===== src/rtl/amba3_axi2apb_bridge_pkg.sv =====
// Shared types for the AXI3-to-APB3 bridge.
//   burst_type_t   : AXI burst encodings (FIXED/INCR/WRAP/reserved)
//   resp_type_t    : AXI response encodings
//   bridge_state_t : bridge sequencing states
//   WORD_BYTES     : bytes per beat (32-bit data path)
package amba3_axi2apb_bridge_pkg;

    localparam int unsigned WORD_BYTES = 4;

    typedef enum logic [1:0] {
        BURST_FIXED = 2'b00,
        BURST_INCR  = 2'b01,
        BURST_WRAP  = 2'b10,
        BURST_RSVD  = 2'b11
    } burst_type_t;

    typedef enum logic [1:0] {
        RESP_OKAY   = 2'b00,
        RESP_EXOKAY = 2'b01,
        RESP_SLVERR = 2'b10,
        RESP_DECERR = 2'b11
    } resp_type_t;

    typedef enum logic [2:0] {
        ST_IDLE,
        ST_WDATA,
        ST_SETUP,
        ST_ACCESS,
        ST_BRESP,
        ST_RDATA
    } bridge_state_t;

endpackage


===== src/rtl/amba3_axi2apb_bridge_if.sv =====
// Bus bundle between an AXI3 master, the bridge and an APB3 slave.
//   slave  modport : the bridge's view (AXI slave side + APB master side)
//   master modport : the environment's view (AXI master + APB slave completion)
// Signals: AW/W/B/AR/R channels (no wid), APB paddr/psel/penable/pwrite/pwdata,
// prdata/pready/pslverr.
interface amba3_axi2apb_bridge_if #(
    parameter int unsigned ADDR_W = 32,
    parameter int unsigned ID_W   = 4
);
    logic [ID_W-1:0]   awid;
    logic [ADDR_W-1:0] awaddr;
    logic [3:0]        awlen;
    logic [2:0]        awsize;
    logic [1:0]        awburst;
    logic              awvalid;
    logic              awready;
    logic [31:0]       wdata;
    logic [3:0]        wstrb;
    logic              wlast;
    logic              wvalid;
    logic              wready;
    logic [ID_W-1:0]   bid;
    logic [1:0]        bresp;
    logic              bvalid;
    logic              bready;
    logic [ID_W-1:0]   arid;
    logic [ADDR_W-1:0] araddr;
    logic [3:0]        arlen;
    logic [2:0]        arsize;
    logic [1:0]        arburst;
    logic              arvalid;
    logic              arready;
    logic [ID_W-1:0]   rid;
    logic [31:0]       rdata;
    logic [1:0]        rresp;
    logic              rlast;
    logic              rvalid;
    logic              rready;
    logic [ADDR_W-1:0] paddr;
    logic              psel;
    logic              penable;
    logic              pwrite;
    logic [31:0]       pwdata;
    logic [31:0]       prdata;
    logic              pready;
    logic              pslverr;

    modport slave (
        input  awid, awaddr, awlen, awsize, awburst, awvalid,
        input  wdata, wstrb, wlast, wvalid,
        input  bready,
        input  arid, araddr, arlen, arsize, arburst, arvalid,
        input  rready,
        input  prdata, pready, pslverr,
        output awready, wready, bid, bresp, bvalid, arready,
        output rid, rdata, rresp, rlast, rvalid,
        output paddr, psel, penable, pwrite, pwdata
    );

    modport master (
        output awid, awaddr, awlen, awsize, awburst, awvalid,
        output wdata, wstrb, wlast, wvalid,
        output bready,
        output arid, araddr, arlen, arsize, arburst, arvalid,
        output rready,
        output prdata, pready, pslverr,
        input  awready, wready, bid, bresp, bvalid, arready,
        input  rid, rdata, rresp, rlast, rvalid,
        input  paddr, psel, penable, pwrite, pwdata
    );
endinterface


===== src/rtl/amba3_axi2apb_addr_gen.sv =====
// Next-beat address for an AXI burst.
//   addr      : current word-aligned beat address
//   len       : burst length minus one
//   burst     : burst type
//   next_addr : address of the following beat
// WRAP with len other than 1/3/7/15 advances like INCR.
module amba3_axi2apb_addr_gen
    import amba3_axi2apb_bridge_pkg::*;
#(
    parameter int unsigned ADDR_W = 32
) (
    input  logic [ADDR_W-1:0] addr,
    input  logic [3:0]        len,
    input  burst_type_t       burst,
    output logic [ADDR_W-1:0] next_addr
);
    logic [ADDR_W-1:0] incr;
    logic [ADDR_W-1:0] mask;
    logic              wrap_ok;

    always_comb begin
        incr      = addr + ADDR_W'(WORD_BYTES);
        // Wrap window is (len+1)*4 bytes; mask selects the offset inside it.
        mask      = ADDR_W'({len, 2'b11});
        wrap_ok   = (len == 4'd1) || (len == 4'd3) || (len == 4'd7) || (len == 4'd15);
        next_addr = incr;
        case (burst)
            BURST_FIXED: next_addr = addr;
            BURST_WRAP:  if (wrap_ok) next_addr = (addr & ~mask) | (incr & mask);
            default:     next_addr = incr;
        endcase
    end
endmodule


===== src/rtl/amba3_axi2apb_bridge.sv =====
// AXI3 slave to APB3 master bridge: one APB SETUP+ACCESS transfer per AXI beat,
// one transaction outstanding, reads and writes alternate under contention.
//   aclk   : clock for both sides
//   areset : asynchronous active-high reset
//   bus    : AXI channels + APB request/completion (slave modport)
// Optional: define AMBA3_AXI2APB_TIMEOUT_EN to bound ACCESS to TIMEOUT cycles;
// a timed-out transfer completes with SLVERR (and zero read data).
module amba3_axi2apb_bridge
    import amba3_axi2apb_bridge_pkg::*;
#(
    parameter int unsigned ADDR_W  = 32,
    parameter int unsigned ID_W    = 4,
    parameter int unsigned TIMEOUT = 256
) (
    input  logic                 aclk,
    input  logic                 areset,
    amba3_axi2apb_bridge_if.slave bus
);
    bridge_state_t     state;
    logic              prio_w;
    logic [ID_W-1:0]   id;
    logic [ADDR_W-1:0] addr;
    logic [ADDR_W-1:0] next_addr;
    logic [3:0]        len;
    logic [3:0]        beats_left;
    burst_type_t       burst;
    logic              err;
    logic              rsvd;
    logic              aw_hs;
    logic              ar_hs;
    logic              access_done;
    logic              slverr_eff;
    logic [31:0]       rdata_eff;

    assign bus.awready = (state == ST_IDLE) & (prio_w | ~bus.arvalid);
    assign bus.arready = (state == ST_IDLE) & ~(bus.awvalid & bus.awready);
    assign bus.wready  = (state == ST_WDATA);
    assign aw_hs       = bus.awvalid & bus.awready;
    assign ar_hs       = bus.arvalid & bus.arready;
    assign rsvd        = (burst == BURST_RSVD);

    amba3_axi2apb_addr_gen #(.ADDR_W(ADDR_W)) u_addr_gen (
        .addr      (addr),
        .len       (len),
        .burst     (burst),
        .next_addr (next_addr)
    );

`ifdef AMBA3_AXI2APB_TIMEOUT_EN
    localparam int unsigned TCNT_W = $clog2(TIMEOUT + 1);
    logic [TCNT_W-1:0] tcnt;
    logic              timed_out;

    assign timed_out   = (state == ST_ACCESS) && !bus.pready && (tcnt == TCNT_W'(TIMEOUT - 1));
    assign access_done = bus.pready | timed_out;
    assign slverr_eff  = bus.pslverr | timed_out;
    assign rdata_eff   = timed_out ? '0 : bus.prdata;

    always_ff @(posedge aclk or posedge areset) begin
        if (areset) tcnt <= '0;
        else if (state == ST_ACCESS && !access_done) tcnt <= tcnt + 1'b1;
        else tcnt <= '0;
    end
`else
    assign access_done = bus.pready;
    assign slverr_eff  = bus.pslverr;
    assign rdata_eff   = bus.prdata;
`endif

    always_ff @(posedge aclk or posedge areset) begin
        if (areset) begin
            state       <= ST_IDLE;
            prio_w      <= 1'b1;
            id          <= '0;
            addr        <= '0;
            len         <= '0;
            burst       <= BURST_FIXED;
            beats_left  <= '0;
            err         <= 1'b0;
            bus.paddr   <= '0;
            bus.psel    <= 1'b0;
            bus.penable <= 1'b0;
            bus.pwrite  <= 1'b0;
            bus.pwdata  <= '0;
            bus.bid     <= '0;
            bus.bresp   <= RESP_OKAY;
            bus.bvalid  <= 1'b0;
            bus.rid     <= '0;
            bus.rdata   <= '0;
            bus.rresp   <= RESP_OKAY;
            bus.rlast   <= 1'b0;
            bus.rvalid  <= 1'b0;
        end else begin
            case (state)
                ST_IDLE: begin
                    if (aw_hs) begin
                        id         <= bus.awid;
                        addr       <= {bus.awaddr[ADDR_W-1:2], 2'b00};
                        len        <= bus.awlen;
                        burst      <= burst_type_t'(bus.awburst);
                        beats_left <= bus.awlen;
                        err        <= 1'b0;
                        prio_w     <= ~prio_w;
                        bus.pwrite <= 1'b1;
                        state      <= ST_WDATA;
                    end else if (ar_hs) begin
                        id         <= bus.arid;
                        addr       <= {bus.araddr[ADDR_W-1:2], 2'b00};
                        len        <= bus.arlen;
                        burst      <= burst_type_t'(bus.arburst);
                        beats_left <= bus.arlen;
                        prio_w     <= ~prio_w;
                        bus.pwrite <= 1'b0;
                        if (burst_type_t'(bus.arburst) == BURST_RSVD) begin
                            // Reserved burst: answer every beat with SLVERR, no APB access.
                            bus.rid    <= bus.arid;
                            bus.rdata  <= '0;
                            bus.rresp  <= RESP_SLVERR;
                            bus.rlast  <= (bus.arlen == 4'd0);
                            bus.rvalid <= 1'b1;
                            state      <= ST_RDATA;
                        end else begin
                            bus.paddr <= {bus.araddr[ADDR_W-1:2], 2'b00};
                            bus.psel  <= 1'b1;
                            state     <= ST_SETUP;
                        end
                    end
                end
                ST_WDATA: begin
                    if (bus.wvalid) begin
                        if (rsvd || bus.wstrb == 4'b0000) begin
                            // Beat consumed without an APB transfer.
                            addr <= next_addr;
                            if (rsvd) err <= 1'b1;
                            if (beats_left == 4'd0) begin
                                bus.bid    <= id;
                                bus.bresp  <= (err || rsvd) ? RESP_SLVERR : RESP_OKAY;
                                bus.bvalid <= 1'b1;
                                state      <= ST_BRESP;
                            end else begin
                                beats_left <= beats_left - 4'd1;
                            end
                        end else begin
                            bus.paddr  <= addr;
                            bus.pwdata <= bus.wdata;
                            bus.psel   <= 1'b1;
                            state      <= ST_SETUP;
                        end
                    end
                end
                ST_SETUP: begin
                    bus.penable <= 1'b1;
                    state       <= ST_ACCESS;
                end
                ST_ACCESS: begin
                    if (access_done) begin
                        bus.psel    <= 1'b0;
                        bus.penable <= 1'b0;
                        addr        <= next_addr;
                        if (bus.pwrite) begin
                            err <= err | slverr_eff;
                            if (beats_left == 4'd0) begin
                                bus.bid    <= id;
                                bus.bresp  <= (err || slverr_eff) ? RESP_SLVERR : RESP_OKAY;
                                bus.bvalid <= 1'b1;
                                state      <= ST_BRESP;
                            end else begin
                                beats_left <= beats_left - 4'd1;
                                state      <= ST_WDATA;
                            end
                        end else begin
                            bus.rid    <= id;
                            bus.rdata  <= rdata_eff;
                            bus.rresp  <= slverr_eff ? RESP_SLVERR : RESP_OKAY;
                            bus.rlast  <= (beats_left == 4'd0);
                            bus.rvalid <= 1'b1;
                            state      <= ST_RDATA;
                        end
                    end
                end
                ST_RDATA: begin
                    if (bus.rready) begin
                        bus.rvalid <= 1'b0;
                        bus.rlast  <= 1'b0;
                        if (beats_left == 4'd0) begin
                            state <= ST_IDLE;
                        end else begin
                            beats_left <= beats_left - 4'd1;
                            if (rsvd) begin
                                bus.rvalid <= 1'b1;
                                bus.rlast  <= (beats_left == 4'd1);
                            end else begin
                                bus.paddr <= addr;
                                bus.psel  <= 1'b1;
                                state     <= ST_SETUP;
                            end
                        end
                    end
                end
                ST_BRESP: begin
                    if (bus.bready) begin
                        bus.bvalid <= 1'b0;
                        state      <= ST_IDLE;
                    end
                end
                default: state <= ST_IDLE;
            endcase
        end
    end
endmodule

===== src/flat_wrapper.sv =====
// flat-port wrapper written by rule: the top's interface ports become plain ports
module amba3_axi2apb_bridge_flat import amba3_axi2apb_bridge_pkg::*;
#(
    parameter int unsigned ADDR_W  = 32,
    parameter int unsigned ID_W    = 4,
    parameter int unsigned TIMEOUT = 256
)
  (aclk, areset, bus_awid, bus_awaddr, bus_awlen, bus_awsize, bus_awburst, bus_awvalid, bus_wdata, bus_wstrb, bus_wlast, bus_wvalid, bus_bready, bus_arid, bus_araddr, bus_arlen, bus_arsize, bus_arburst, bus_arvalid, bus_rready, bus_prdata, bus_pready, bus_pslverr, bus_awready, bus_wready, bus_bid, bus_bresp, bus_bvalid, bus_arready, bus_rid, bus_rdata, bus_rresp, bus_rlast, bus_rvalid, bus_paddr, bus_psel, bus_penable, bus_pwrite, bus_pwdata);
  amba3_axi2apb_bridge_if #(.ADDR_W(ADDR_W), .ID_W(ID_W)) bus_i ();
  input  logic aclk;
  input  logic areset;
  input wire logic [$bits(bus_i.awid)-1:0] bus_awid;
  input wire logic [$bits(bus_i.awaddr)-1:0] bus_awaddr;
  input wire logic [$bits(bus_i.awlen)-1:0] bus_awlen;
  input wire logic [$bits(bus_i.awsize)-1:0] bus_awsize;
  input wire logic [$bits(bus_i.awburst)-1:0] bus_awburst;
  input wire logic [$bits(bus_i.awvalid)-1:0] bus_awvalid;
  input wire logic [$bits(bus_i.wdata)-1:0] bus_wdata;
  input wire logic [$bits(bus_i.wstrb)-1:0] bus_wstrb;
  input wire logic [$bits(bus_i.wlast)-1:0] bus_wlast;
  input wire logic [$bits(bus_i.wvalid)-1:0] bus_wvalid;
  input wire logic [$bits(bus_i.bready)-1:0] bus_bready;
  input wire logic [$bits(bus_i.arid)-1:0] bus_arid;
  input wire logic [$bits(bus_i.araddr)-1:0] bus_araddr;
  input wire logic [$bits(bus_i.arlen)-1:0] bus_arlen;
  input wire logic [$bits(bus_i.arsize)-1:0] bus_arsize;
  input wire logic [$bits(bus_i.arburst)-1:0] bus_arburst;
  input wire logic [$bits(bus_i.arvalid)-1:0] bus_arvalid;
  input wire logic [$bits(bus_i.rready)-1:0] bus_rready;
  input wire logic [$bits(bus_i.prdata)-1:0] bus_prdata;
  input wire logic [$bits(bus_i.pready)-1:0] bus_pready;
  input wire logic [$bits(bus_i.pslverr)-1:0] bus_pslverr;
  output wire logic [$bits(bus_i.awready)-1:0] bus_awready;
  output wire logic [$bits(bus_i.wready)-1:0] bus_wready;
  output wire logic [$bits(bus_i.bid)-1:0] bus_bid;
  output wire logic [$bits(bus_i.bresp)-1:0] bus_bresp;
  output wire logic [$bits(bus_i.bvalid)-1:0] bus_bvalid;
  output wire logic [$bits(bus_i.arready)-1:0] bus_arready;
  output wire logic [$bits(bus_i.rid)-1:0] bus_rid;
  output wire logic [$bits(bus_i.rdata)-1:0] bus_rdata;
  output wire logic [$bits(bus_i.rresp)-1:0] bus_rresp;
  output wire logic [$bits(bus_i.rlast)-1:0] bus_rlast;
  output wire logic [$bits(bus_i.rvalid)-1:0] bus_rvalid;
  output wire logic [$bits(bus_i.paddr)-1:0] bus_paddr;
  output wire logic [$bits(bus_i.psel)-1:0] bus_psel;
  output wire logic [$bits(bus_i.penable)-1:0] bus_penable;
  output wire logic [$bits(bus_i.pwrite)-1:0] bus_pwrite;
  output wire logic [$bits(bus_i.pwdata)-1:0] bus_pwdata;
  assign bus_i.awid = bus_awid;
  assign bus_i.awaddr = bus_awaddr;
  assign bus_i.awlen = bus_awlen;
  assign bus_i.awsize = bus_awsize;
  assign bus_i.awburst = bus_awburst;
  assign bus_i.awvalid = bus_awvalid;
  assign bus_i.wdata = bus_wdata;
  assign bus_i.wstrb = bus_wstrb;
  assign bus_i.wlast = bus_wlast;
  assign bus_i.wvalid = bus_wvalid;
  assign bus_i.bready = bus_bready;
  assign bus_i.arid = bus_arid;
  assign bus_i.araddr = bus_araddr;
  assign bus_i.arlen = bus_arlen;
  assign bus_i.arsize = bus_arsize;
  assign bus_i.arburst = bus_arburst;
  assign bus_i.arvalid = bus_arvalid;
  assign bus_i.rready = bus_rready;
  assign bus_i.prdata = bus_prdata;
  assign bus_i.pready = bus_pready;
  assign bus_i.pslverr = bus_pslverr;
  assign bus_awready = bus_i.awready;
  assign bus_wready = bus_i.wready;
  assign bus_bid = bus_i.bid;
  assign bus_bresp = bus_i.bresp;
  assign bus_bvalid = bus_i.bvalid;
  assign bus_arready = bus_i.arready;
  assign bus_rid = bus_i.rid;
  assign bus_rdata = bus_i.rdata;
  assign bus_rresp = bus_i.rresp;
  assign bus_rlast = bus_i.rlast;
  assign bus_rvalid = bus_i.rvalid;
  assign bus_paddr = bus_i.paddr;
  assign bus_psel = bus_i.psel;
  assign bus_penable = bus_i.penable;
  assign bus_pwrite = bus_i.pwrite;
  assign bus_pwdata = bus_i.pwdata;
  amba3_axi2apb_bridge #(.ADDR_W(ADDR_W), .ID_W(ID_W), .TIMEOUT(TIMEOUT)) u_core (.aclk(aclk), .areset(areset), .bus(bus_i));
endmodule

===== config.mk =====
export PLATFORM = ihp-sg13g2
export DESIGN_NAME = amba3_axi2apb_bridge_flat
export DESIGN_NICKNAME = d
export VERILOG_FILES = /design/src/rtl/amba3_axi2apb_bridge_pkg.sv /design/src/rtl/amba3_axi2apb_bridge_if.sv /design/src/rtl/amba3_axi2apb_addr_gen.sv /design/src/rtl/amba3_axi2apb_bridge.sv /design/src/flat_wrapper.sv
export SDC_FILE = /design/constraint.sdc
export NUM_CORES = 1
export LEC_CHECK = 0
export BUFFER_PORTS_ARGS = -buffer_cell sg13g2_buf_2
export CAP_MARGIN = 5
export CORE_UTILIZATION = 40
export DETAILED_ROUTE_END_ITERATION = 6
export GPL_TIMING_DRIVEN = 0
export PLACE_DENSITY = 0.78
export SETUP_SLACK_MARGIN = 0.1
export SYNTH_ARGS = -nofsm -noshare
export SYNTH_HDL_FRONTEND = slang
export SYNTH_SLANG_ARGS = --single-unit

===== constraint.sdc =====
create_clock -name aclk -period 2.9 [get_ports aclk]
set_input_delay 0.145 -clock aclk [delete_from_list [all_inputs] [get_ports aclk]]
set_output_delay 0.145 -clock aclk [all_outputs]
set_load 0.1 [all_outputs]

; Yosys cells after proc, flatten, opt, wreduce, memory -nomap -nowiden
; Index checks and enable logic that the tools add are counted.
[op_classes]
mux = 125
bitwise_logic = 14
reduce_logical = 34
n_eq_ne = 34
addsub = 2
[ops]
columns = operator, count
row1 = $mux W32, 19
row2 = $pmux W32 S3, 2
row3 = $pmux W32 S2, 2
row4 = $mux W4, 20
row5 = $mux W1, 41
row6 = $mux W3, 13
row7 = $reduce_and A7 Y1, 5
row8 = $add A32 B3 Y32 const B, 1
row9 = $and A32 B32 Y32, 1
row10 = $and A32 B6 Y32, 1
row11 = $mux W2, 16
row12 = $not A6 Y32, 1
row13 = $or A32 B32 Y32, 1
row14 = $ne A2 B2 Y1 const B, 11
row15 = $pmux W3 S6, 1
row16 = $pmux W4 S2, 2
row17 = $pmux W4 S4, 1
row18 = $ne A2 B1 Y1 const B, 7
row19 = $logic_not A4 Y1, 3
row20 = $pmux W1 S3, 4
row21 = $reduce_and A6 Y1, 2
row22 = $reduce_bool A3 Y1, 4
row23 = $reduce_and A10 Y1, 1
row24 = $reduce_and A5 Y1, 2
row25 = 25 further kinds, 48
[word_totals]
out_inout_bits = 117
regBits = 165
word_cells = 230
inputBits = 168

; Logic depth before layout (Yosys ltp)
; Gate-level depths: netlist of the first run.
[depth]
ltp_word = 10
ltp_mapped = 11
mapped_depth_nobuf = 6

; Hierarchy
; A second synthesis of the first run with hierarchy kept.
[hier_totals]
cells_unflattened = 817
area_unflattened_um2 = 15742.0
[by_module_without_submodules]
columns = module, cells_each, seq_area_each_um2, instances, area_each_um2
row1 = amba3_axi2apb_bridge, 720, 7985.2, 1, 14684.2
row2 = amba3_axi2apb_addr_gen, 97, 0.0, 1, 1057.8

; Worst setup path after synthesis of the first run
; OpenSTA, ideal clock, no wires.
[synth_timing]
kind = register to register
from = reg u_core.state[0]
to = reg u_core.bus.pwdata[0] (netlist name)
path_buffers = 4
period_less_slack_ns = 1.863
required_time_ns = 2.776
arrival_ns = 1.740
slack_ns = 1.037
setup_time_ns = 0.124
path_stages_with_launch = 9
cell_sequence = dfrbpq_1 buf_2 nand2b_1 buf_4 nor2_1 nand3_1 buf_2 buf_2 mux2_1
[synth_via]
elab_chain_len = 2
[synth_rtl]
columns = element, line_no
row1 = start: declaration, amba3_axi2apb_bridge.sv:19  ; bridge_state_t state;
row2 = start signal: assignment, amba3_axi2apb_bridge.sv:72  ; state <= ST_IDLE;
row3 = start signal: assignment, amba3_axi2apb_bridge.sv:105  ; state <= ST_WDATA;
row4 = start signal: assignment, amba3_axi2apb_bridge.sv:121  ; state <= ST_RDATA;
row5 = $eq A3 B1 Y1, --
row6 = via bus_wready, flat_wrapper.sv:34  ; output wire logic [$bits(bus_i.wready)-1:0] bus_wready;
row7 = $reduce_and A3 Y1 (no line), --
; The timed path passes the listed nets, and every way through them passes these cells.
; A chain may end at the register's enable or synchronous reset.

; Worst setup path in the final report of the first run
[layout_timing]
from = reg u_core.state[2]
to = reg u_core.bus.rdata[2] (netlist name)
[layout_via]
elab_chain_len = 8
elab_cells_between_ends = 15
cone_classes = eq/ne (6) / mux (1) / bitwise (5) / reduce/logical (3)
[layout_rtl]
columns = element, line_no
row1 = $logic_not A3 Y1, "amba3_axi2apb_bridge.sv:35, amba3_axi2apb_bridge.sv:36, amba3_axi2apb_bridge.sv:94"
row2 = $and A1 B1 Y1, amba3_axi2apb_bridge.sv:35  ; assign bus.awready = (state == ST_IDLE) & (prio_w | ~bus.arvalid);
row3 = $and A1 B1 Y1, "amba3_axi2apb_bridge.sv:36, amba3_axi2apb_bridge.sv:38"
row4 = $not A1 Y1, amba3_axi2apb_bridge.sv:36  ; assign bus.arready = (state == ST_IDLE) & ~(bus.awvalid & bus.awready);
row5 = $and A1 B1 Y1, amba3_axi2apb_bridge.sv:36
row6 = $and A1 B1 Y1, amba3_axi2apb_bridge.sv:39  ; assign ar_hs = bus.arvalid & bus.arready;
row7 = $ne A2 B1 Y1 (no line), --
row8 = $reduce_and A6 Y1 (no line), --
; Several ways; a longest one is shown, not always the timed one.

==> impl_metrics.csv, run 1 <==
group,metric,value,unit
sta,fin_ws,0.6788,ns
flow_run,cap_violations,0,
power,powerDensity,658.2,nW/um^2
yosys,yosys_warnings,1,
sta,finalSetupViolations,0,
die,die_w,232.6,microns
global_route,antenna_found_initial,0,
critical_path,max_stage_delay,0.19,ns
layout,synthToLayoutAreaGrowth,36.11,%
routing,ant_nets,0,
yosys,yosysMostFrequentCell,"dfrbpq_1",
layout,layout.cells.non_filler,1351,
yosys,synth_seq_cells,160,
yosys,synth_top_cells_by_count,"160 x dfrbpq_1, 129 x mux2_1, 128 x o21ai_1",
routing,wirelength,47570,microns
cts,cts_setup_buffers,0,
layout,drive_gt1_frac,0.2813,
die,core_region_area,38030,sq um
yosys,synth.top_cell.area_share,0.5017,
critical_path,cpMaxStageDelayCell,"buf_1",
cts,cts_repair_resize_count,0,
layout,diodes,0,
yosys,syn_avg_cell_area,17.64,sq um
yosys,synth_cell_type_count,34,
global_route,use_metal3,0.1717,
sta,worstMarginPinSlew,0.3530,ns
global_route,use_metal2,0.2906,
cts,cts.clk_slew.worst_paths,0.03,ns
placement,dpl_worst_slack,0.7433,ns
critical_path,crit_chain,"buf_8 -> buf_1 -> nand2b_1 -> buf_4 -> buf_1 -> nor2_2 -> a21oi_1 -> o21ai_1 -> buf_1 -> buf_4 -> buf_1 -> buf_2 -> buf_1 -> nand2_1 -> o21ai_1",
cts,cts_made_buffers,49,
global_route,grt.total_usage,0.1138,
routing,viasPerCell,6.479,
sta,max_freq,450.2,MHz
sta,slew_viol_final,0,
sta,tns,0,ns
power,p_leak,1236,nW
critical_path,end_kind,"flip-flop",
yosys,netlist_instances,886,
critical_path,crit_type,"flip-flop to flip-flop",
layout,postLayoutCellArea,21270,sq um
cts,cts.sinks,160,
critical_path,cp_num_buf_inv,9,
power,ir_drop,0.01046,V
global_route,grt_pass1_vias,8773,
placement,io_buffers,271,
routing,drt_iter0_drc,694,
critical_path,crit_family,"buffers and inverters",
critical_path,crit_path_max_fanout,8,
global_route,use_metal4,0.004819,
global_route,grt_busiest_layer,"Metal2",
critical_path,start_kind,"flip-flop",
yosys,synthesis.area,15630,sq um
run_status,run_status,"complete, but fails checks",
sta,period_minus_slack,2.221,ns
sta,finalHoldViolations,0,
cts,root_buffer,"buf_8",
global_route,grt_overflow,0,
yosys,synth_area_leader_cell,"dfrbpq_1",
critical_path,required,3.13,ns
critical_path,worstPathArrival,2.45,ns
placement,dp_cells,1233,
placement,gp_congestion,0.5492,
cts,ctsHtreeMaxLevel,5,
die,fp-row-count,51,
layout,fin_nets,1521,
routing,vias,8753,
routing,avgRoutedWirePerCell,35.21,microns
cts,cts_tree,"done",
sta,skew,0.01759,ns
sta,finalCritPeriodShare,0.7659,
yosys,ys.flop_type,"dfrbpq_1",
placement,dpl_cell_area,18640,sq um
hold_path,hold_path.class,"input pin to flip-flop",
yosys,ys_seq_area_frac,0.5017,
die,die_y,232.6,microns
global_route,grt_max_degree,17,
die,io_pins,285,
die,die_area,54120,sq um
run_status,failed_checks,"max-fanout violations",
placement,place_hpwl,34180,microns
cts,clockBufferDepth,3,
yosys,synth.area.top_cells,"dfrbpq_1 50%, mux2_1 15%, o21ai_1 7.4%",
sta,drv_fanout,1,
critical_path,cp_common_cell,"buf_1",
die,initial_utilization,0.4109,
cts,clk_latency,0.38,ns
die,tapCellCount,0,
routing,drc,0,
sta,relSlewSlack,0.8592,
sta,rsz0062_at_grt,"no",
routing,firstDrtPassIters,5,
global_route,grt_first_pass_wirelength,69490,microns
[kinds of logic after synthesis]
family	count (synthesis)	share of synthesized area
and+or+nand+nor	278	0.1518
xor gates and xnor gates	1	0.0009290
AOI/OAI and AO/OA	208	0.1254
DFF	160	0.5017
muxes	129	0.1498
other	1	0.0004645
buffers and inverters	109	0.07002
[stage by stage]
step	power (mW)	util	hold WS (ns)
6_report	14.00	0.5592	0.03782
3_5_place_dp	11.37	0.4901	0.2759
2_1_floorplan	9.721	-	0.2501
3_3_place_gp	11.10	0.4757	0.2706
4_1_cts	13.86	0.5592	0.0006241
5_1_grt	14.50	0.5592	0.01405
[registers in the layout, indices dropped and copies added (netlist names)]
register            cells
u_core.id               4
u_core.beats_left       4
u_core.bus.bid          4
u_core.bus.penable      1
u_core.bus.psel         1
u_core.bus.bvalid       1
u_core.state            3
u_core.bus.rlast        1
u_core.len              4
u_core.bus.rvalid       1
u_core.bus.pwrite       1
u_core.bus.rid          4
u_core.bus.rresp        1
u_core.prio_w           1
u_core.bus.bresp        1
u_core.bus.rdata       32
u_core.bus.paddr       31
u_core.burst            2
u_core.err              1
u_core.addr            30
u_core.bus.pwdata      32
[what timing repair did]
action | CTS | global route
hold buffers | 69 | 0
endpoints found under the setup margin | 0 | 0
hold endpoints to repair | 69 | 0
[placed cells by master (no fill, tap or decap), types with 19 or more instances in the layout]
cell type / count
a21oi_1: 49
a22oi_1: 24
and2_1: 22
buf_1: 102
buf_2: 292
buf_4: 19
buf_8: 42
dfrbpq_1: 160
dlygate4sd3_1: 69
inv_1: 31
mux2_1: 129
nand2_1: 126
nor2_1: 40
o21ai_1: 128
[tightest hold or removal path, stage by stage]
cell and delay [ns]:
buf_2 0.06, inv_1 0.05, nor4_1 0.05, a21oi_1 0.04
[final timing paths]
path                            startpoint                   end  slack [ns]  cells past startpoint
setup / recovery           u_core.state[2]   u_core.bus.rdata[2]        0.68                     15
hold / removal                  bus_bready     u_core.bus.bvalid        0.04                      4
setup reg to reg           u_core.state[2]   u_core.bus.rdata[2]        0.68                     15
hold reg to reg              u_core.prio_w         u_core.prio_w        0.28                      1
max in group asynchronous           areset   u_core.bus.paddr[7]        1.93                      6
min in group asynchronous           areset  u_core.bus.pwdata[5]        0.28                      4
[power breakdown]
part	switching, mW	internal, mW	total, mW
registers	0.431	4.45	4.89
logic	4.60	2.08	6.69
clock network	0.790	1.64	2.43
total	5.83	8.17	14.0
[layout make-up]
type                    instances  area, sq um
clock buffers                  49         1504
inverters                      32        176.0
fillers                      1958        16760
repair buffers                415         4130
multi-input cells             616         6686
plain buffers                  77        919.9
tie cells                       2        14.52
flip-flops and latches        160         7838
[metal layers]
layer	vias up	routed length, microns
Metal2	4181	24470
Metal3	424	20400
Metal4	10	2551
Metal5	-	148
Metal1	4138	-
Power figures use the tool's default switching activity.
==> inputs of run 2 (changes only) <==
Settings changed: ABC_AREA set to 1, PLACE_DENSITY 0.78 to 0.76.
Clock period 2.9 ns to 2.3 ns, I/O delays scaled along.
==> run 2 against run 1 <==
Critical path depth up 19. Highest routed layer unchanged. The run ends with max-fanout violations, negative setup slack unresolved. Combinational power increased by 30%. Critical path type unchanged. Largest power group unchanged. Setup slack worse by 1.1 ns. Cell count increased by 15%. Non-clock buffer count up 115.
==> impl_metrics.csv, run 2 <==
group,metric,value,unit
placement,dp_cells,1308,
die,tapCellCount,0,
routing,wl_metal4,2527,microns
power,p_leak,1080,nW
routing,wl_metal3,21350,microns
layout,drive_gt1_frac,0.2675,
die,die_y,226.8,microns
critical_path,crit_type,"flip-flop to flip-flop",
routing,ant_nets,0,
sta,drv_fanout,1,
layout,synthToLayoutAreaGrowth,48.22,%
layout,diodes,0,
cts,clockBufferDepth,3,
yosys,synth.area.top_cells,"dfrbpq_1 53%, a21oi_1 6.7%, o21ai_1 5.8%",
die,fp-row-count,50,
sta,skew,0.01576,ns
run_status,failed_checks,"max-fanout violations, negative setup slack",
critical_path,end_kind,"flip-flop",
routing,drc,0,
routing,wirelength,47170,microns
cts,cts.sinks,160,
die,io_pins,285,
routing,drt_iter0_drc,719,
cts,cts_tree,"done",
placement,place_hpwl,32790,microns
global_route,grt_first_pass_wirelength,68610,microns
sta,rsz0062_at_grt,"yes",
critical_path,required,2.54,ns
sta,period_minus_slack,2.687,ns
layout,layout.cells.non_filler,1559,
yosys,synth_top_cells_by_count,"160 x dfrbpq_1, 142 x inv_1, 108 x a21oi_1",
die,die_w,226.8,microns
sta,slew_viol_final,0,
layout,final_common_cell,"buf_2",
critical_path,cpMaxStageDelayCell,"dfrbpq_2",
critical_path,start_kind,"flip-flop",
placement,gp_congestion,0.5583,
power,powerDensity,829.7,nW/um^2
routing,viasPerCell,6.008,
critical_path,cp_common_cell,"buf_1",
sta,fin_ws,-0.3867,ns
sta,finalCritPeriodShare,1.168,
die,initial_utilization,0.4074,
yosys,yosysMostFrequentCell,"dfrbpq_1",
yosys,synthesis.area,14710,sq um
sta,relSlewSlack,0.8736,
sta,finalHoldViolations,0,
routing,vias,9366,
yosys,ys.flop_type,"dfrbpq_1",
cts,root_buffer,"buf_8",
global_route,grt_pass1_vias,9127,
yosys,yosys_warnings,1,
global_route,grt.total_usage,0.1171,
layout,fin_nets,1729,
critical_path,crit_path_max_fanout,3,
global_route,grt_overflow,0,
sta,worstMarginPinSlew,0.3168,ns
critical_path,worstPathArrival,2.93,ns
routing,firstDrtPassIters,5,
global_route,antenna_found_initial,0,
placement,dpl_worst_slack,-0.8609,ns
cts,ctsHtreeMaxLevel,5,
layout,final_cell_mix,"302 x buf_2, 203 x buf_1, 158 x dfrbpq_1, 125 x inv_1, 105 x a21oi_1",
yosys,ys_seq_area_frac,0.5329,
yosys,synth_area_leader_cell,"dfrbpq_1",
yosys,synth.top_cell.area_share,0.5329,
hold_path,hold_path.class,"input pin to flip-flop",
yosys,syn_avg_cell_area,15.34,sq um
die,die_area,51430,sq um
sta,tns,-5.228,ns
power,ir_drop,0.01127,V
global_route,grt_max_degree,17,
routing,highest_layer,"Metal5",
sta,max_freq,372.2,MHz
flow_run,cap_violations,0,
yosys,synth_seq_cells,160,
cts,cts.clk_slew.worst_paths,0.03,ns
yosys,netlist_instances,959,
routing,avgRoutedWirePerCell,30.25,microns
placement,io_buffers,271,
layout,top_regs,"u_core.bus.pwdata x32, u_core.bus.rdata x32, u_core.bus.paddr x31",
die,core_region_area,36110,sq um
sta,finalSetupViolations,21,
yosys,synth_cell_type_count,29,
critical_path,max_stage_delay,0.19,ns
run_status,run_status,"complete, but fails checks",
cts,clk_latency,0.38,ns
routing,wl_metal2,23260,microns
cts,cts_made_buffers,49,
-- run 2: logic make-up (layout without fill, tap and decap cells) --
kind of cell | after synthesis | after routing | synth area share
simple gates | 313 | 313 | 0.1752
other cells | 1 | 2 | 0.0004934
compound gates | 245 | 245 | 0.1578
buf+inv | 200 | 799 | 0.08462
xor+xnor | 1 | 1 | 0.0009868
flops | 160 | 160 | 0.5329
mux | 39 | 39 | 0.04810
-- run 2: repair_timing --
action                                  4_1_cts  5_1_grt
resized for setup                            45       43
hold buffers                                 85        2
setup buffers                               100       15
endpoints found under the hold margin        82        3
gates cloned                                  0        0
endpoints found under the setup margin       60       88
pin swaps                                    27       28
-- run 2: cell type report --
type	instances	area, sq um
Tie cell	2	14.52
Timing Repair Buffer	550	5412
Fill cell	1818	14300
Inverter	143	818.3
Sequential cell	160	7842
Buffer	57	493.5
Multi-Input combinational cell	598	5721
Clock buffer	49	1504
-- run 2: power by group --
part           internal [mW]  total [mW]  switching (mW)
combinational           2.36        8.73            6.37
clock                   2.06        3.05           0.990
sequential              5.77        6.31           0.539
total                   10.2        18.1            7.90
-- run 2: routing by layer --
metal   track usage  up-vias
Metal5            0        -
Metal2       0.2876     4396
Metal1            -     4529
Metal3       0.1871      433
Metal4     0.004172        8
-- run 2: path summary, 6_finish.rpt --
| kind | slack [ns] | start | cells past startpoint | to |
|---|---|---|---|---|
| worst max-delay path | -0.39 | u_core.addr[2] | 34 | u_core.addr[5] |
| worst min-delay path | 0.02 | bus_araddr[13] | 5 | u_core.bus.paddr[13] |
| worst max register to register | -0.39 | u_core.addr[2] | 34 | u_core.addr[5] |
| worst min register to register | 0.29 | u_core.bus.rlast | 2 | u_core.bus.rlast |
| max in group asynchronous | 1.34 | areset | 6 | u_core.bus.pwdata[2] |
| min in group asynchronous | 0.20 | areset | 3 | u_core.bus.paddr[9] |
-- run 2: worst max-delay path: cells and delay by family, from the launching register on --
| kind | cells | cell delay, ns |
|---|---|---|
| buf+inv | 29 | 1.96 |
| compound gates | 2 | 0.15 |
| flops | 1 | 0.19 |
| simple gates | 3 | 0.24 |
-- run 2: through the flow --
stage / cell area, sq um / hold WS, ns / power (mW) / utilization
3_3_place_gp: 17190 / 0.2755 / 13.99 / 0.4760
3_5_place_dp: 17750 / 0.2799 / 14.38 / 0.4915
2_1_floorplan: 14730 / 0.2181 / 12.17 / -
5_1_grt: 21810 / 0.008054 / 18.83 / 0.6039
6_report: 21810 / 0.02179 / 18.09 / 0.6039
4_1_cts: 21520 / 0.001204 / 17.76 / 0.5959
==> inputs of run 3 (changes only) <==
Settings changed: MAX_ROUTING_LAYER set to Metal4.
Clock period 2.3 ns to 3 ns, I/O delays scaled along.
==> run 3 against run 2 <==
The flow finishes with violations (max-fanout violations). Via count decreased by 8.0%. Final area is 5.7% lower. Non-clock buffer count is 120 lower. Critical endpoint is now u_core.addr[10]. Fmax decreased by 0.55%. Worst hold slack improved by 0.0081 ns. Critical path type unchanged. Die area stayed put. Cell count shrank 7.7%. Largest power group unchanged. Global-route usage grew 3.5 points. Clock skew is 0.0072 ns lower. Critical path depth decreased by 14. Combinational power shrank 27%. Setup slack better by 0.69 ns.
==> impl_metrics.csv, run 3 (same netlist as run 2, synthesis figures left out) <==
group,metric,value,unit
run_status,run_status,"complete, but fails checks",
run_status,failed_checks,"max-fanout violations",
critical_path,reg2reg_slack,0.30,ns
cts,ctsHtreeMaxLevel,5,
routing,avgRoutedWirePerCell,30.44,microns
sta,rsz0062_at_grt,"yes",
hold_path,hold_depth,3,
layout,fillers,1911,
global_route,antenna_found_initial,0,
layout,drive_gt1_frac,0.2391,
sta,finalSetupViolations,0,
layout,postLayoutCellArea,20560,sq um
global_route,grt_max_degree,17,
routing,drt_iter0_drc,664,
critical_path,reg2regPathDepth,20,
layout,layout.cells.non_filler,1439,
critical_path,timing.rr.start,"u_core.state[0]",
power,intPower,7.625,mW
power,p_seq_frac,0.357,
die,die_y,226.8,microns
cts,cts_tree,"done",
power,combPwrFrac,0.473,
global_route,grt.total_usage,0.1522,
sta,worstMarginPinSlew,0.3185,ns
power,powerDensity,657.3,nW/um^2
critical_path,end_kind,"flip-flop",
flow_run,cap_violations,0,
hold_path,min_from,"bus_awaddr[7]",
routing,wl_metal4,1436,microns
routing,wirelength,43810,microns
critical_path,worstPathArrival,2.93,ns
power,ir_drop,0.01766,V
sta,fin_ws,0.2984,ns
cts,cts_made_buffers,49,
die,die_area,51430,sq um
placement,dp_cells,1308,
die,core_region_area,36110,sq um
global_route,grt_pass1_vias,8675,
routing,drc,0,
placement,dpl_worst_slack,-0.1523,ns
sta,skew,0.008598,ns
layout,diodes,0,
hold_path,hold_path.class,"input pin to flip-flop",
power,swShare,0.4358,
routing,firstDrtPassIters,5,
routing,viasPerCell,5.990,
power,power.switching,5.891,mW
critical_path,crit_path_max_fanout,8,
die,tapCellCount,0,
sta,slew_viol_final,0,
layout,synthToLayoutAreaGrowth,39.79,%
layout,final_common_cell,"buf_2",
sta,period_minus_slack,2.702,ns
placement,place_hpwl,32460,microns
routing,wl_metal3,20340,microns
routing,ant_nets,0,
global_route,grt_overflow,0,
critical_path,crit_type,"flip-flop to flip-flop",
layout,final_cell_mix,"276 x buf_2, 160 x dfrbpq_1, 139 x inv_1, 130 x buf_1, 107 x a21oi_1",
routing,wl_metal2,22040,microns
die,initial_utilization,0.4074,
placement,io_buffers,271,
cts,root_buffer,"buf_8",
placement,dpl_cell_area,17740,sq um
cts,clockBufferDepth,3,
power,clockPowerShare,0.170,
power,p_leak,1134,nW
hold_path,min_to,"u_core.addr[7]",
sta,drv_fanout,1,
die,fp-row-count,50,
cts,clk_latency,0.37,ns
placement,gp_congestion,0.7063,
sta,relSlewSlack,0.8730,
global_route,grt_first_pass_wirelength,64730,microns
critical_path,start_kind,"flip-flop",
cts,cts.clk_slew.worst_paths,0.03,ns
layout,top_regs,"u_core.bus.pwdata x32, u_core.bus.rdata x32, u_core.bus.paddr x31",
layout,fin_nets,1609,
sta,finalHoldViolations,0,
die,die_w,226.8,microns
sta,finalCritPeriodShare,0.9005,
sta,max_freq,370.2,MHz
routing,vias,8620,
critical_path,reg2reg_to,"u_core.addr[10]",
cts,cts.sinks,160,
die,io_pins,285,
critical_path,crit_start,"u_core.state[0]",
critical_path,required,3.23,ns
## run 3: cell types whose count changed in the layout (fill, tap and decap cells not counted), moves of 10 or more
cell	previous run	this run
buf_1	203	130
inv_1	125	139
nor2_1	92	102
nor2_2	11	1
buf_2	302	276
dlygate4sd3_1	87	77
inv_2	16	4
## run 3: what timing repair did
action | in CTS | in global routing
resized for setup | 2 | 4
endpoints found under the hold margin | 71 | 5
setup buffers | 0 | 5
hold buffers | 73 | 4
pin swaps | 0 | 3
endpoints found under the setup margin | 20 | 34
## run 3: worst max-delay path, cell delays in order, from the launching register on
cell and delay, ns:
dfrbpq_1 0.19, inv_1 0.06, nor2_1 0.05, inv_1 0.11, nor2_1 0.06, buf_2 0.13, inv_2 0.10, nor2_1 0.12
nor2_1 0.15, inv_1 0.06, a21oi_1 0.07, inv_1 0.06, nor4_2 0.25, inv_2 0.12, a21oi_2 0.15, inv_1 0.14
buf_2 0.12, buf_1 0.16, buf_1 0.15, buf_1 0.18, a22oi_1 0.13
## run 3: metrics by stage
stage                     hold slack [ns]  setup TNS (ns)  utilization  power (mW)
after floorplan                    0.2531               0            -       9.327
after global placement             0.2675               0       0.4758       10.72
after detailed placement           0.2700          -1.052       0.4913       11.01
after CTS                        0.002899               0       0.5664       13.45
after global routing              0.01494               0       0.5695       14.14
final                             0.02990               0       0.5695       13.52
## run 3: area by class of cell
type	instances	area (sq um)	share of cell area
Inverter	143	785.6	0.03820
Tie cell	2	14.52	0.0007058
Buffer	57	464.5	0.02259
Clock buffer	49	1504	0.07314
Timing Repair Buffer	430	4316	0.2099
Sequential cell	160	7838	0.3812
Multi-Input combinational cell	598	5641	0.2743
## run 3: worst max path at each step
| stage | endpoint | slack, ns | depth (start not counted) |
|---|---|---|---|
| global route | u_core.addr[10] | 0.05 | 20 |
| finish | u_core.addr[10] | 0.30 | 20 |
| floorplan | u_core.err | 0.64 | 10 |
| detailed placement | u_core.addr[10] | -0.15 | 20 |
| global placement | u_core.addr[10] | 0.14 | 18 |
| CTS | u_core.addr[10] | 0.16 | 20 |
## run 3: metal layers
layer / track usage / share of wire / vias to the layer above
Metal5: - / 0 / -
Metal4: 0.001022 / 0.033 / 0
Metal3: 0.1819 / 0.46 / 259
Metal2: 0.2655 / 0.50 / 4069
Metal1: - / - / 4292
## run 3: power by group through the flow
stage	sequential [mW]	combinational (mW)	clock, mW
after floorplan	7.19	2.14	0
after global placement	4.79	5.93	0
after detailed placement	4.81	6.20	0
after CTS	4.80	6.33	2.33
after global routing	4.89	6.82	2.43
final	4.82	6.40	2.30
